`config.mk`:
```
export PLATFORM = ihp-sg13g2
export DESIGN_NAME = elc_multi_flat
export DESIGN_NICKNAME = d
export VERILOG_FILES = /design/src/rtl/elc_multi_if.sv /design/src/rtl/elc_multi.sv /design/src/flat_wrapper.sv
export SDC_FILE = /design/constraint.sdc
export NUM_CORES = 1
export LEC_CHECK = 0
export ABC_AREA = 1
export BUFFER_PORTS_ARGS = -buffer_cell sg13g2_buf_2
export CORE_MARGIN = 20
export CORE_UTILIZATION = 25
export DETAILED_ROUTE_END_ITERATION = 10
export RECOVER_POWER = 25
export SKIP_LAST_GASP = 1
export SLEW_MARGIN = 20
export SYNTH_ARGS = -nofsm -noshare
export SYNTH_HDL_FRONTEND = slang
export SYNTH_SLANG_ARGS = --single-unit
```
`constraint.sdc`:
```
create_clock -name clk -period 1.12 [get_ports clk]
set_input_delay 0.336 -clock clk [delete_from_list [all_inputs] [get_ports clk]]
set_output_delay 0.336 -clock clk [all_outputs]
set_load 0.05 [all_outputs]
```
`src/rtl/elc_multi_if.sv`:
```
// Keypad/card front end to lock controller bundle. The master drives the keypad
// and card inputs. The slave (the lock controller) drives the door and status outputs.
interface elc_multi_if #(
    parameter int DIGIT_W = 3,
    parameter int TRIES_W = 2
);
    logic [DIGIT_W-1:0] in_i;
    logic               enter_i;
    logic               clear_i;
    logic               card_is_in_i;
    logic               unlock_o;
    logic               error_o;
    logic               card_is_needed_o;
    logic               busy_o;
    logic [TRIES_W-1:0] tries_o;

    modport master (
        output in_i, enter_i, clear_i, card_is_in_i,
        input  unlock_o, error_o, card_is_needed_o, busy_o, tries_o
    );

    modport slave (
        input  in_i, enter_i, clear_i, card_is_in_i,
        output unlock_o, error_o, card_is_needed_o, busy_o, tries_o
    );
endinterface

```
`src/rtl/elc_multi.sv`:
```
// Electronic lock controller: multi-digit keypad code, penalty waits that grow
// with failures, card fallback after MAX_TRIES failures and a timed unlock pulse.
module elc_multi #(
    parameter int DIGIT_W    = 3,
    parameter int NUM_DIGITS = 2,
    parameter logic [DIGIT_W*NUM_DIGITS-1:0] CODE = 6'o52,
    parameter int MAX_TRIES  = 3,
    parameter int SHORT_WAIT = 8,
    parameter int LONG_WAIT  = 32,
    parameter int UNLOCK_CYC = 4
) (
    input  logic       clk,
    input  logic       reset,
    elc_multi_if.slave bus
);
    localparam int IDX_W   = (NUM_DIGITS > 1) ? $clog2(NUM_DIGITS) : 1;
    localparam int TRIES_W = $clog2(MAX_TRIES + 1);
    localparam int CNT_MAX0 = (LONG_WAIT > UNLOCK_CYC) ? LONG_WAIT : UNLOCK_CYC;
    localparam int CNT_MAX  = (SHORT_WAIT > CNT_MAX0) ? SHORT_WAIT : CNT_MAX0;
    localparam int CNT_W    = $clog2(CNT_MAX + 1);

    localparam logic [CNT_W-1:0]   SHORT_LOAD  = CNT_W'(SHORT_WAIT - 1);
    localparam logic [CNT_W-1:0]   LONG_LOAD   = CNT_W'(LONG_WAIT - 1);
    localparam logic [CNT_W-1:0]   UNLOCK_LOAD = CNT_W'(UNLOCK_CYC - 1);
    localparam logic [IDX_W-1:0]   LAST_IDX    = IDX_W'(NUM_DIGITS - 1);
    localparam logic [TRIES_W-1:0] TRIES_MAX   = TRIES_W'(MAX_TRIES);
    localparam logic [TRIES_W-1:0] TRIES_ONE   = TRIES_W'(1);

    typedef enum logic [1:0] {
        S_IDLE    = 2'd0,
        S_PENALTY = 2'd1,
        S_CARD    = 2'd2,
        S_UNLOCK  = 2'd3
    } state_t;

    state_t             state_q, state_d;
    logic [IDX_W-1:0]   idx_q, idx_d;
    logic               mism_q, mism_d;
    logic [TRIES_W-1:0] fails_q, fails_d;
    logic [CNT_W-1:0]   cnt_q, cnt_d;

    logic               digit_bad;
    logic               any_bad;
    logic               last_digit;
    logic [TRIES_W-1:0] fails_inc;

    // Code split into digits, first-entered digit taken from the MS slice.
    // Unused table slots (non power-of-two digit counts) read as zero.
    logic [DIGIT_W-1:0] code_digits [2**IDX_W];

    for (genvar gi = 0; gi < 2**IDX_W; gi++) begin : g_code
        if (gi < NUM_DIGITS) begin : g_used
            assign code_digits[gi] = CODE[(NUM_DIGITS-1-gi)*DIGIT_W +: DIGIT_W];
        end else begin : g_pad
            assign code_digits[gi] = '0;
        end
    end

    always_ff @(posedge clk or negedge reset) begin
        if (!reset) begin
            state_q <= S_IDLE;
            idx_q   <= '0;
            mism_q  <= 1'b0;
            fails_q <= '0;
            cnt_q   <= '0;
        end else begin
            state_q <= state_d;
            idx_q   <= idx_d;
            mism_q  <= mism_d;
            fails_q <= fails_d;
            cnt_q   <= cnt_d;
        end
    end

    always_comb begin
        state_d    = state_q;
        idx_d      = idx_q;
        mism_d     = mism_q;
        fails_d    = fails_q;
        cnt_d      = cnt_q;
        digit_bad  = (bus.in_i != code_digits[idx_q]);
        any_bad    = mism_q | digit_bad;
        last_digit = (idx_q == LAST_IDX);
        fails_inc  = (fails_q >= TRIES_MAX) ? fails_q : fails_q + 1'b1;

        unique case (state_q)
            S_IDLE: begin
                if (bus.clear_i) begin
                    idx_d  = '0;
                    mism_d = 1'b0;
                end else if (bus.enter_i) begin
                    if (!last_digit) begin
                        // A wrong digit is only remembered, never acted on early.
                        idx_d  = idx_q + 1'b1;
                        mism_d = any_bad;
                    end else begin
                        idx_d  = '0;
                        mism_d = 1'b0;
                        if (!any_bad) begin
                            state_d = S_UNLOCK;
                            cnt_d   = UNLOCK_LOAD;
                            fails_d = '0;
                        end else begin
                            fails_d = fails_inc;
                            if (fails_inc >= TRIES_MAX) begin
                                state_d = S_CARD;
                            end else begin
                                state_d = S_PENALTY;
                                cnt_d   = (fails_inc == TRIES_ONE) ? SHORT_LOAD : LONG_LOAD;
                            end
                        end
                    end
                end
            end
            S_PENALTY: begin
                if (cnt_q == '0) begin
                    state_d = S_IDLE;
                end else begin
                    cnt_d = cnt_q - 1'b1;
                end
            end
            S_CARD: begin
                if (bus.card_is_in_i) begin
                    state_d = S_UNLOCK;
                    cnt_d   = UNLOCK_LOAD;
                    fails_d = '0;
                end
            end
            S_UNLOCK: begin
                if (cnt_q == '0) begin
                    state_d = S_IDLE;
                end else begin
                    cnt_d = cnt_q - 1'b1;
                end
            end
            default: begin
                state_d = S_IDLE;
            end
        endcase
    end

    always_comb begin
        bus.unlock_o         = (state_q == S_UNLOCK);
        bus.error_o          = (state_q == S_PENALTY);
        bus.card_is_needed_o = (state_q == S_CARD);
        bus.busy_o           = (state_q == S_IDLE) && (idx_q != '0);
        bus.tries_o          = fails_q;
    end
endmodule

```
`src/flat_wrapper.sv`:
```
// flat-port wrapper written by rule: the top's interface ports become plain ports
module elc_multi_flat 
#(
    parameter int DIGIT_W    = 3,
    parameter int NUM_DIGITS = 2,
    parameter logic [DIGIT_W*NUM_DIGITS-1:0] CODE = 6'o52,
    parameter int MAX_TRIES  = 3,
    parameter int SHORT_WAIT = 8,
    parameter int LONG_WAIT  = 32,
    parameter int UNLOCK_CYC = 4
)
  (clk, reset, bus_in_i, bus_enter_i, bus_clear_i, bus_card_is_in_i, bus_unlock_o, bus_error_o, bus_card_is_needed_o, bus_busy_o, bus_tries_o);
  elc_multi_if #(.DIGIT_W(DIGIT_W), .TRIES_W(2)) bus_i ();
  input  logic clk;
  input  logic reset;
  input wire logic [$bits(bus_i.in_i)-1:0] bus_in_i;
  input wire logic [$bits(bus_i.enter_i)-1:0] bus_enter_i;
  input wire logic [$bits(bus_i.clear_i)-1:0] bus_clear_i;
  input wire logic [$bits(bus_i.card_is_in_i)-1:0] bus_card_is_in_i;
  output wire logic [$bits(bus_i.unlock_o)-1:0] bus_unlock_o;
  output wire logic [$bits(bus_i.error_o)-1:0] bus_error_o;
  output wire logic [$bits(bus_i.card_is_needed_o)-1:0] bus_card_is_needed_o;
  output wire logic [$bits(bus_i.busy_o)-1:0] bus_busy_o;
  output wire logic [$bits(bus_i.tries_o)-1:0] bus_tries_o;
  assign bus_i.in_i = bus_in_i;
  assign bus_i.enter_i = bus_enter_i;
  assign bus_i.clear_i = bus_clear_i;
  assign bus_i.card_is_in_i = bus_card_is_in_i;
  assign bus_unlock_o = bus_i.unlock_o;
  assign bus_error_o = bus_i.error_o;
  assign bus_card_is_needed_o = bus_i.card_is_needed_o;
  assign bus_busy_o = bus_i.busy_o;
  assign bus_tries_o = bus_i.tries_o;
  elc_multi #(.DIGIT_W(DIGIT_W), .NUM_DIGITS(NUM_DIGITS), .CODE(CODE), .MAX_TRIES(MAX_TRIES), .SHORT_WAIT(SHORT_WAIT), .LONG_WAIT(LONG_WAIT), .UNLOCK_CYC(UNLOCK_CYC)) u_core (.clk(clk), .reset(reset), .bus(bus_i));
endmodule
```
== After elaboration in Yosys (flattened, before gate mapping) ==
Index checks and enable logic that the tools add are counted.

* Register bits: 12
* Output and inout port bits: 6

* $add $sub $neg: 3
* Bitwise logic cells: 2
* $lt $le $gt $ge: 3
* Multiplexer cells: 33
* Reductions and logical operators: 10
* Eq/ne operators: 12

{| class="wikitable"
|+ Operators with widths
! cell !! number
|-
| $mux W6 || 7
|-
| $mux W2 || 13
|-
| $pmux W6 S3 || 1
|-
| $reduce_and A5 Y1 || 2
|-
| $mux W3 || 3
|-
| $ne A2 B2 Y1 const B || 4
|-
| $ge A2 B2 Y1 const B || 3
|-
| $logic_not A6 Y1 || 1
|-
| $mux W1 || 6
|-
| $pmux W2 S3 || 1
|-
| $reduce_and A6 Y1 || 1
|-
| $sub A6 B1 Y6 const B || 1
|-
| $mux W5 || 1
|-
| $eq A2 B1 Y1 const B || 2
|-
| $eq A2 B2 Y1 const B || 2
|-
| $ne A2 B1 Y1 const B || 2
|-
| $pmux W2 S2 || 1
|-
| $reduce_bool A2 Y1 || 2
|-
| $ne A3 B3 Y1 || 1
|-
| $ne A3 B3 Y1 const B || 1
|-
| $add A2 B1 Y2 const B || 1
|-
| $logic_not A2 Y1 || 1
|-
| $not A1 Y2 || 1
|-
| $reduce_and A2 Y1 || 1
|-
| 4 further kinds || 4
|}

== Longest topological paths before layout ==
Gate-level depths: netlist of the first run.

* Depth in word-level cells: 11
* Mapped depth: 9

== Worst setup path after synthesis of the first run ==
OpenSTA, ideal clock, no wires.

* Kind: register to register
* Start point: register u_core.state_q[1]
* End point: register u_core.cnt_q[0]
* Cell stages (with the launch flop): 9
* Clock period less this slack: 1.210 ns
* Slack: -0.090 ns
* Setup time: 0.119 ns
* Required time: 1.001 ns
* Arrival time: 1.091 ns
* Path through: dfrbpq_1 -> nor2b_1 -> nand2b_1 -> nand2_2 -> nor2_2 -> nand2_2 -> nand2_2 -> nand2_1 -> nand2_1

* Elaborated cells between the ends (all ways): 13
* Those cells by class: 9 x eq/ne; 1 x mux; 3 x reduce/logical

{| class="wikitable"
|+ RTL lines
! element !! line !! source
|-
| from (decl) || elc_multi.sv:36 || <nowiki>state_t state_q, state_d;</nowiki>
|-
| from (signal assigned) || elc_multi.sv:67 || <nowiki>state_q <= state_d;</nowiki>
|-
| $eq A2 B2 Y1 * || - ||
|-
| named net bus_card_is_needed_o || flat_wrapper.sv:22 || <nowiki>output wire logic [$bits(bus_i.card_is_needed_o)-1:0] bus_card_is_needed_o;</nowiki>
|-
| $ne A2 B2 Y1 (no line) || - ||
|-
| $reduce_and A6 Y1 (no line) || - ||
|-
| to (signal assigned) || elc_multi.sv:71 || <nowiki>cnt_q <= cnt_d;</nowiki>
|-
| to (decl) || elc_multi.sv:40 || <nowiki>logic [CNT_W-1:0] cnt_q, cnt_d;</nowiki>
|}

Mark *: on every way through the listed nets, which the timed path passes. The rest lies on a longest branch.
A chain may end at the register's enable or synchronous reset.

== Worst setup path in the final report of the first run ==
* Start point: register u_core.state_q[0]
* End point: output port bus_error_o

* Word-level cells in the longest chain between the ends: 1

{| class="wikitable"
|+ RTL lines
! element !! line !! source
|-
| $eq A2 B1 Y1 || elc_multi.sv:144 || <nowiki>bus.error_o = (state_q == S_PENALTY);</nowiki>
|-
| to (decl) || flat_wrapper.sv:21 || <nowiki>output wire logic [$bits(bus_i.error_o)-1:0] bus_error_o;</nowiki>
|}

No other way between the ends.

==> results.py, run 1 <==
metrics = {
    "timing": {
        "fmax_mhz": 963,
        "setup_viol": 0,
        "tightest_slew_ns": 0.223,
        "worst_slack_ns": 0.0821,
        "max_slew_margin_pct": 91.1,
        "setup_tns_ns": 0,
        "finalCritPeriodShare_pct": 92.7,
        "rsz0062_at_grt": "no",
        "hold_viol": 0,
        "finalCriticalPeriod_ns": 1.04,
        "drv_fanout": 0,
        "maxSlewViolCount": 0,
        "fin_skew_ns": 0.00150,
    },
    "critical_path": {
        "crit_type": "reg -> out",
        "reg2reg_depth": 8,
        "cp_slowest_cell": "dfrbpq_2",
        "critPathArrivalTime_ns": 0.70,
        "crit_chain": "inv_1, nor2_1, buf_2",
        "critical_path_required_ns": 0.78,
        "critPathTopFamily": "flip-flops",
        "slowest_delay_ns": 0.23,
        "cp-start-kind": "flip-flop",
        "crit_cells": 3,
        "end_kind": "output port",
        "cp.buffers_inverters": 2,
        "crit_fanout": 7,
    },
    "floorplan": {
        "rows": 18,
        "start_util_pct": 26.7,
        "dieWidth_um": 112,
        "dieArea_sq_um": 12600,
        "die_h_um": 112,
        "core_sq_um": 4900,
        "tapCellCount": 0,
        "ios": 14,
    },
    "route": {
        "drc": 0,
        "num_vias": 697,
        "drt_pass1_iterations": 4,
        "vias_per_cell": 5.62,
        "postRouteAntennaNets": 0,
        "detail_route.wirelength_um": 2380,
        "wl_per_cell_um": 19.2,
        "first_iter_violations": 39,
    },
    "placement": {
        "hpwl_um": 1970,
        "pre_cts_ws_ns": -0.00469,
        "port_buffers": 13,
        "placed_area_sq_um": 1470,
        "gp_congestion": 0.474,
    },
    "yosys": {
        "ys_top_cells_by_area": "dfrbpq_1, nand2_1, nand3_1, inv_1, o21ai_1",
        "netlist_instances": 102,
        "synth_area_sq_um": 1310,
        "synth_area_per_cell_sq_um": 12.8,
        "seq_area_frac_synth_pct": 44.9,
        "synth_area_leader_cell": "dfrbpq_1",
        "yosys.area.top_type_share_pct": 44.9,
        "syn-num-nets": 110,
        "ys_ff_latch": 12,
        "ys.warnings.count": 1,
        "synthDistinctLibCells": 15,
    },
    "clock_tree": {
        "cts_buffers": 3,
        "cts_setup_buffers": 0,
        "cts_tree": "done",
        "clock_latency_ns": 0.17,
        "cts_hold_buf": 0,
        "cts_htree_levels": 1,
        "path_clk_slew_ns": 0.05,
        "cts_sinks": 12,
        "cts_buffer_depth": 2,
        "cts_root_buf": "buf_4",
    },
    "status": {
        "status": "finished clean",
    },
    "global_routing": {
        "grt_pass1_vias": 709,
        "grtUsageTotal_pct": 2.84,
        "grt_pass1_wl_um": 4000,
        "antenna_found_initial": 0,
        "grt.overflow.total": 0,
        "grt_max_degree": 9,
    },
    "hold_path": {
        "holdPathStages": 2,
        "hp-class": "reg -> reg",
    },
    "cells_and_area": {
        "syn_to_final_growth_pct": 16.8,
        "drive_gt1_share_pct": 21.0,
        "design_area_sq_um": 1530,
        "fillers": 342,
        "antennaDiodeCount": 0,
        "nets": 134,
    },
    "power_and_ir_drop": {
        "ir_drop_mv": 2.94,
        "p_per_area_nw_per_um2": 500,
        "p_leak_nw": 215,
        "p_total_mw": 0.765,
    },
    "run": {
        "max_cap_viol_count": 0,
    },
}
## logic make-up (layout without fill, tap and decap cells)
| group | Yosys count | in the layout | share of synthesized area (%) |
|---|---|---|---|
| flops | 12 | 12 | 44.9 |
| simple gates | 60 | 60 | 38.0 |
| compound gates | 14 | 14 | 9.70 |
| xor+xnor | 1 | 1 | 1.11 |
| buf+inv | 15 | 37 | 6.37 |
## cells in the mapped netlist (all sizes together)
library cell  instances
buf                   1
inv                  14
nand3                11
nand2b                3
a21oi                 6
dfrbpq               12
o21ai                 8
nor2                  7
nand2                36
nor2b                 1
nand4                 1
xnor2                 1
nor3                  1
## through the flow
step | cells | hold slack, ns | utilization, %
finish | 124 | 0.295 | 31.2
global route | 124 | 0.323 | 31.2
CTS | 124 | 0.300 | 31.0
detailed placement | 121 | 0.286 | 30.1
global placement | 121 | 0.285 | 30.1
floorplan | 102 | 0.268 | -
## final cells by class
class	instances	area (sq um)	share of cell area (%)
flip-flops and latches	12	593	38.8
inverters	14	76.2	4.98
repair buffers	20	178	11.6
clock buffers	3	43.5	2.85
multi-input cells	75	639	41.8
## what timing repair did
item / in CTS / in global routing
cloned: 0 / 0
gates resized for setup: 1 / 4
setup endpoints to repair: 1 / 2
## per-layer routing
layer	vias up	GRT usage, %	wire (um)
Metal5	-	0	0
Metal4	0	0	49
Metal3	16	5.05	1190
Metal2	300	6.46	1140
Metal1	381	-	-
## cells in the final DEF (no fill, tap or decap), types with 3 or more instances in the layout
master	netlist	layout
o21ai_1	8	8
buf_4	0	5
nand2_1	31	31
buf_1	1	8
nand2b_1	3	3
nand2_2	5	5
nor2_2	3	3
a21oi_1	6	6
dfrbpq_1	12	9
nor2_1	4	4
nand3_1	11	11
dfrbpq_2	0	3
inv_1	14	14
buf_2	0	10
## worst reg2reg max path: stages, from the launching register on
cell and delay, ns:
dfrbpq_1 0.20, inv_1 0.07, nand3_1 0.15, nor2_2 0.08, nand2_2 0.07, nand2_2 0.08, nand2_2 0.10, nand2_1 0.05
nand2_1 0.05
## power by group
part           switching (mW)  total [mW]  internal (mW)
Sequential                  0       0.548          0.548
Clock                  0.0941       0.193         0.0987
Combinational          0.0131      0.0231         0.0100
Total                   0.107       0.765          0.657
## registers in the layout (all words and copies together), names as in the netlist
| name | flops |
|---|---|
| u_core.cnt_q | 6 |
| u_core.state_q | 2 |
| u_core.mism_q | 1 |
| u_core.bus.tries_o | 2 |
| u_core.idx_q | 1 |
## final timing paths
check	startpoint	to	slack (ns)
max	u_core.state_q[0]	bus_error_o	0.08
min	u_core.mism_q	u_core.mism_q	0.29
max reg2reg	u_core.cnt_q[2]	u_core.cnt_q[3]	0.15
min reg2reg	u_core.mism_q	u_core.mism_q	0.29
max in group asynchronous	reset	u_core.cnt_q[4]	0.40
min in group asynchronous	reset	u_core.idx_q	0.43
Note: power is estimated with default switching activity, not from simulation.
==> run 2, diff against run 1 <==
--- a/config.mk
+++ b/config.mk
@@ -5,12 +5,13 @@
 export SDC_FILE = /design/constraint.sdc
 export NUM_CORES = 1
 export LEC_CHECK = 0
-export ABC_AREA = 1
+export ABC_AREA = 0
 export BUFFER_PORTS_ARGS = -buffer_cell sg13g2_buf_2
 export CORE_MARGIN = 20
 export CORE_UTILIZATION = 25
 export DETAILED_ROUTE_END_ITERATION = 10
 export RECOVER_POWER = 25
+export SETUP_SLACK_MARGIN = 0.2
 export SKIP_LAST_GASP = 1
 export SLEW_MARGIN = 20
 export SYNTH_ARGS = -nofsm -noshare
==> results.py, run 2 <==
metrics = {
    "cells_and_area": {
        "fillers": 326,
        "syn_to_final_growth_pct": 44.6,
        "final_cell_mix": "buf_1, buf_2, o21ai_1, dfrbpq_1, a21o_1",
        "drive_gt1_share_pct": 35.4,
        "layout_commonest_cell": "buf_1",
        "antennaDiodeCount": 0,
        "final_cells": 127,
        "nets": 137,
        "fin_util_pct": 38.3,
        "largest_reg_flops": 6,
        "regMostFlops": "u_core.cnt_q",
    },
    "run": {
        "max_cap_viol_count": 0,
    },
    "global_routing": {
        "grt_pass1_vias": 704,
        "antenna_found_initial": 0,
        "grtUsageTotal_pct": 3.13,
        "grt.overflow.total": 0,
        "grt_max_degree": 9,
        "grt_pass1_wl_um": 4230,
    },
    "yosys": {
        "ys_ff_latch": 12,
        "synth-main-ff-cell": "dfrbpq_1",
        "yosysMostFrequentCell": "dfrbpq_1",
        "ys_top_cells_by_area": "dfrbpq_1, a21o_1, o21ai_1, nor2_1, a22oi_1",
        "seq_area_frac_synth_pct": 45.6,
        "synth_area_leader_cell": "dfrbpq_1",
        "synth_area_per_cell_sq_um": 15.2,
        "yosys.area.top_type_share_pct": 45.6,
        "netlist_instances": 85,
        "synth_area_sq_um": 1290,
        "synthDistinctLibCells": 23,
        "syn-num-nets": 93,
        "ys_top_cells_by_count": "dfrbpq_1, nor2_1, o21ai_1, a21o_1, inv_1",
        "ys.warnings.count": 1,
    },
    "timing": {
        "worst_hold_slack_ns": 0.317,
        "setup_viol": 0,
        "rsz0062_at_grt": "yes",
        "worst_slack_ns": 0.107,
        "fmax_mhz": 987,
        "max_slew_margin_pct": 90.8,
        "hold_viol": 0,
        "finalCriticalPeriod_ns": 1.01,
        "finalCritPeriodShare_pct": 90.5,
        "tightest_slew_ns": 0.230,
        "maxSlewViolCount": 0,
        "fin_skew_ns": 0.00240,
        "drv_fanout": 0,
    },
    "clock_tree": {
        "clock_latency_ns": 0.17,
        "cts_buffer_depth": 2,
        "cts_tree": "done",
        "cts_htree_levels": 1,
        "cts_root_buf": "buf_4",
        "cts_buffers": 3,
        "cts_sinks": 12,
        "path_clk_slew_ns": 0.04,
        "cts_hold_buf": 0,
    },
    "critical_path": {
        "critPathArrivalTime_ns": 1.07,
        "crit_type": "reg -> reg",
        "end_kind": "flip-flop",
        "crit_fanout": 5,
        "critical_path_required_ns": 1.18,
        "cp-start-kind": "flip-flop",
    },
    "floorplan": {
        "die_h_um": 112,
        "rows": 18,
        "ios": 14,
        "core_sq_um": 4870,
        "start_util_pct": 26.5,
        "dieArea_sq_um": 12500,
        "tapCellCount": 0,
        "dieWidth_um": 112,
    },
    "placement": {
        "pre_cts_ws_ns": -0.0445,
        "port_buffers": 13,
        "gp_congestion": 0.513,
        "hpwl_um": 1930,
        "dpl.cell_count": 105,
    },
    "route": {
        "drt_pass1_iterations": 4,
        "detail_route.wirelength_um": 2780,
        "drc": 0,
        "first_iter_violations": 49,
        "vias_per_cell": 5.75,
        "postRouteAntennaNets": 0,
        "num_vias": 730,
        "wl_per_cell_um": 21.9,
    },
    "power_and_ir_drop": {
        "p_per_area_nw_per_um2": 1190,
        "p_total_mw": 2.22,
        "ir_drop_mv": 7.30,
        "p_leak_nw": 197,
    },
    "hold_path": {
        "hp-class": "reg -> reg",
    },
    "status": {
        "status": "finished clean",
    },
}
run 2: cell count changes after synthesis, moves of 5 or more:
| cell | delta |
|---|---|
| nor2_1 | +7 |
| a21o_1 | +8 |
| inv_1 | -7 |
| nand2_2 | -5 |
| a22oi_1 | +5 |
| nand2_1 | -27 |
| nand3_1 | -9 |
run 2: worst paths after layout:
path	cells after the start	start	end	slack (ns)
worst max-delay path	6	u_core.idx_q	u_core.cnt_q[0]	0.11
worst min-delay path	2	u_core.bus.tries_o[0]	u_core.bus.tries_o[1]	0.32
worst max register to register	6	u_core.idx_q	u_core.cnt_q[0]	0.11
worst min register to register	2	u_core.bus.tries_o[0]	u_core.bus.tries_o[1]	0.32
max in group asynchronous	2	reset	u_core.cnt_q[5]	0.37
min in group asynchronous	1	reset	u_core.bus.tries_o[0]	0.45
run 2: layer usage:
metal	vias up	part of all wire (%)	global-route usage, %	wire, um
Metal1	392	-	-	-
Metal2	330	54	7.65	1510
Metal3	8	45	5.18	1240
Metal4	0	1.0	0	28
Metal5	-	0	0	0
run 2: cell type report:
type                       instances  area (sq um)  area share (%)
timing repair buffer              39           461            24.7
clock buffer                       3          43.5            2.34
multi-input combinational         65           709            38.1
inverter                           8          56.2            3.02
sequential                        12           593            31.8
run 2: power breakdown:
group / switching [mW] / internal [mW]
sequential: 0.139 / 0.839
clock: 0.0839 / 0.0984
combinational: 0.540 / 0.522
run 2: metrics by stage:
| step | instance area [sq um] | TNS (ns) |
|---|---|---|
| after CTS | 1770 | 0 |
| after detailed placement | 1460 | -0.174 |
| after global placement | 1460 | -0.0246 |
| after global routing | 1860 | 0 |
| after floorplan | 1290 | 0 |
| final | 1860 | 0 |
run 2: cell families (layout without fill, tap and decap cells):
group,Yosys count,count (layout),synth area share [%]
flops,12,12,45.6
mux,2,2,2.82
buf+inv,8,50,3.52
compound gates,26,26,21.7
simple gates,36,36,25.2
xor+xnor,1,1,1.13
run 2: worst max-delay path: stages (launching register included):
cell and delay [ns]:
dfrbpq_2 0.21, nor2b_2 0.11, a22oi_1 0.13, o21ai_1 0.19
a21oi_2 0.12, inv_2 0.05, mux2_1 0.09
run 2: timing repair:
item | 4_1_cts | 5_1_grt
setup endpoints to repair | 13 | 16
resized for setup | 28 | 10
pin swaps | 8 | 17
setup buffers | 12 | 7
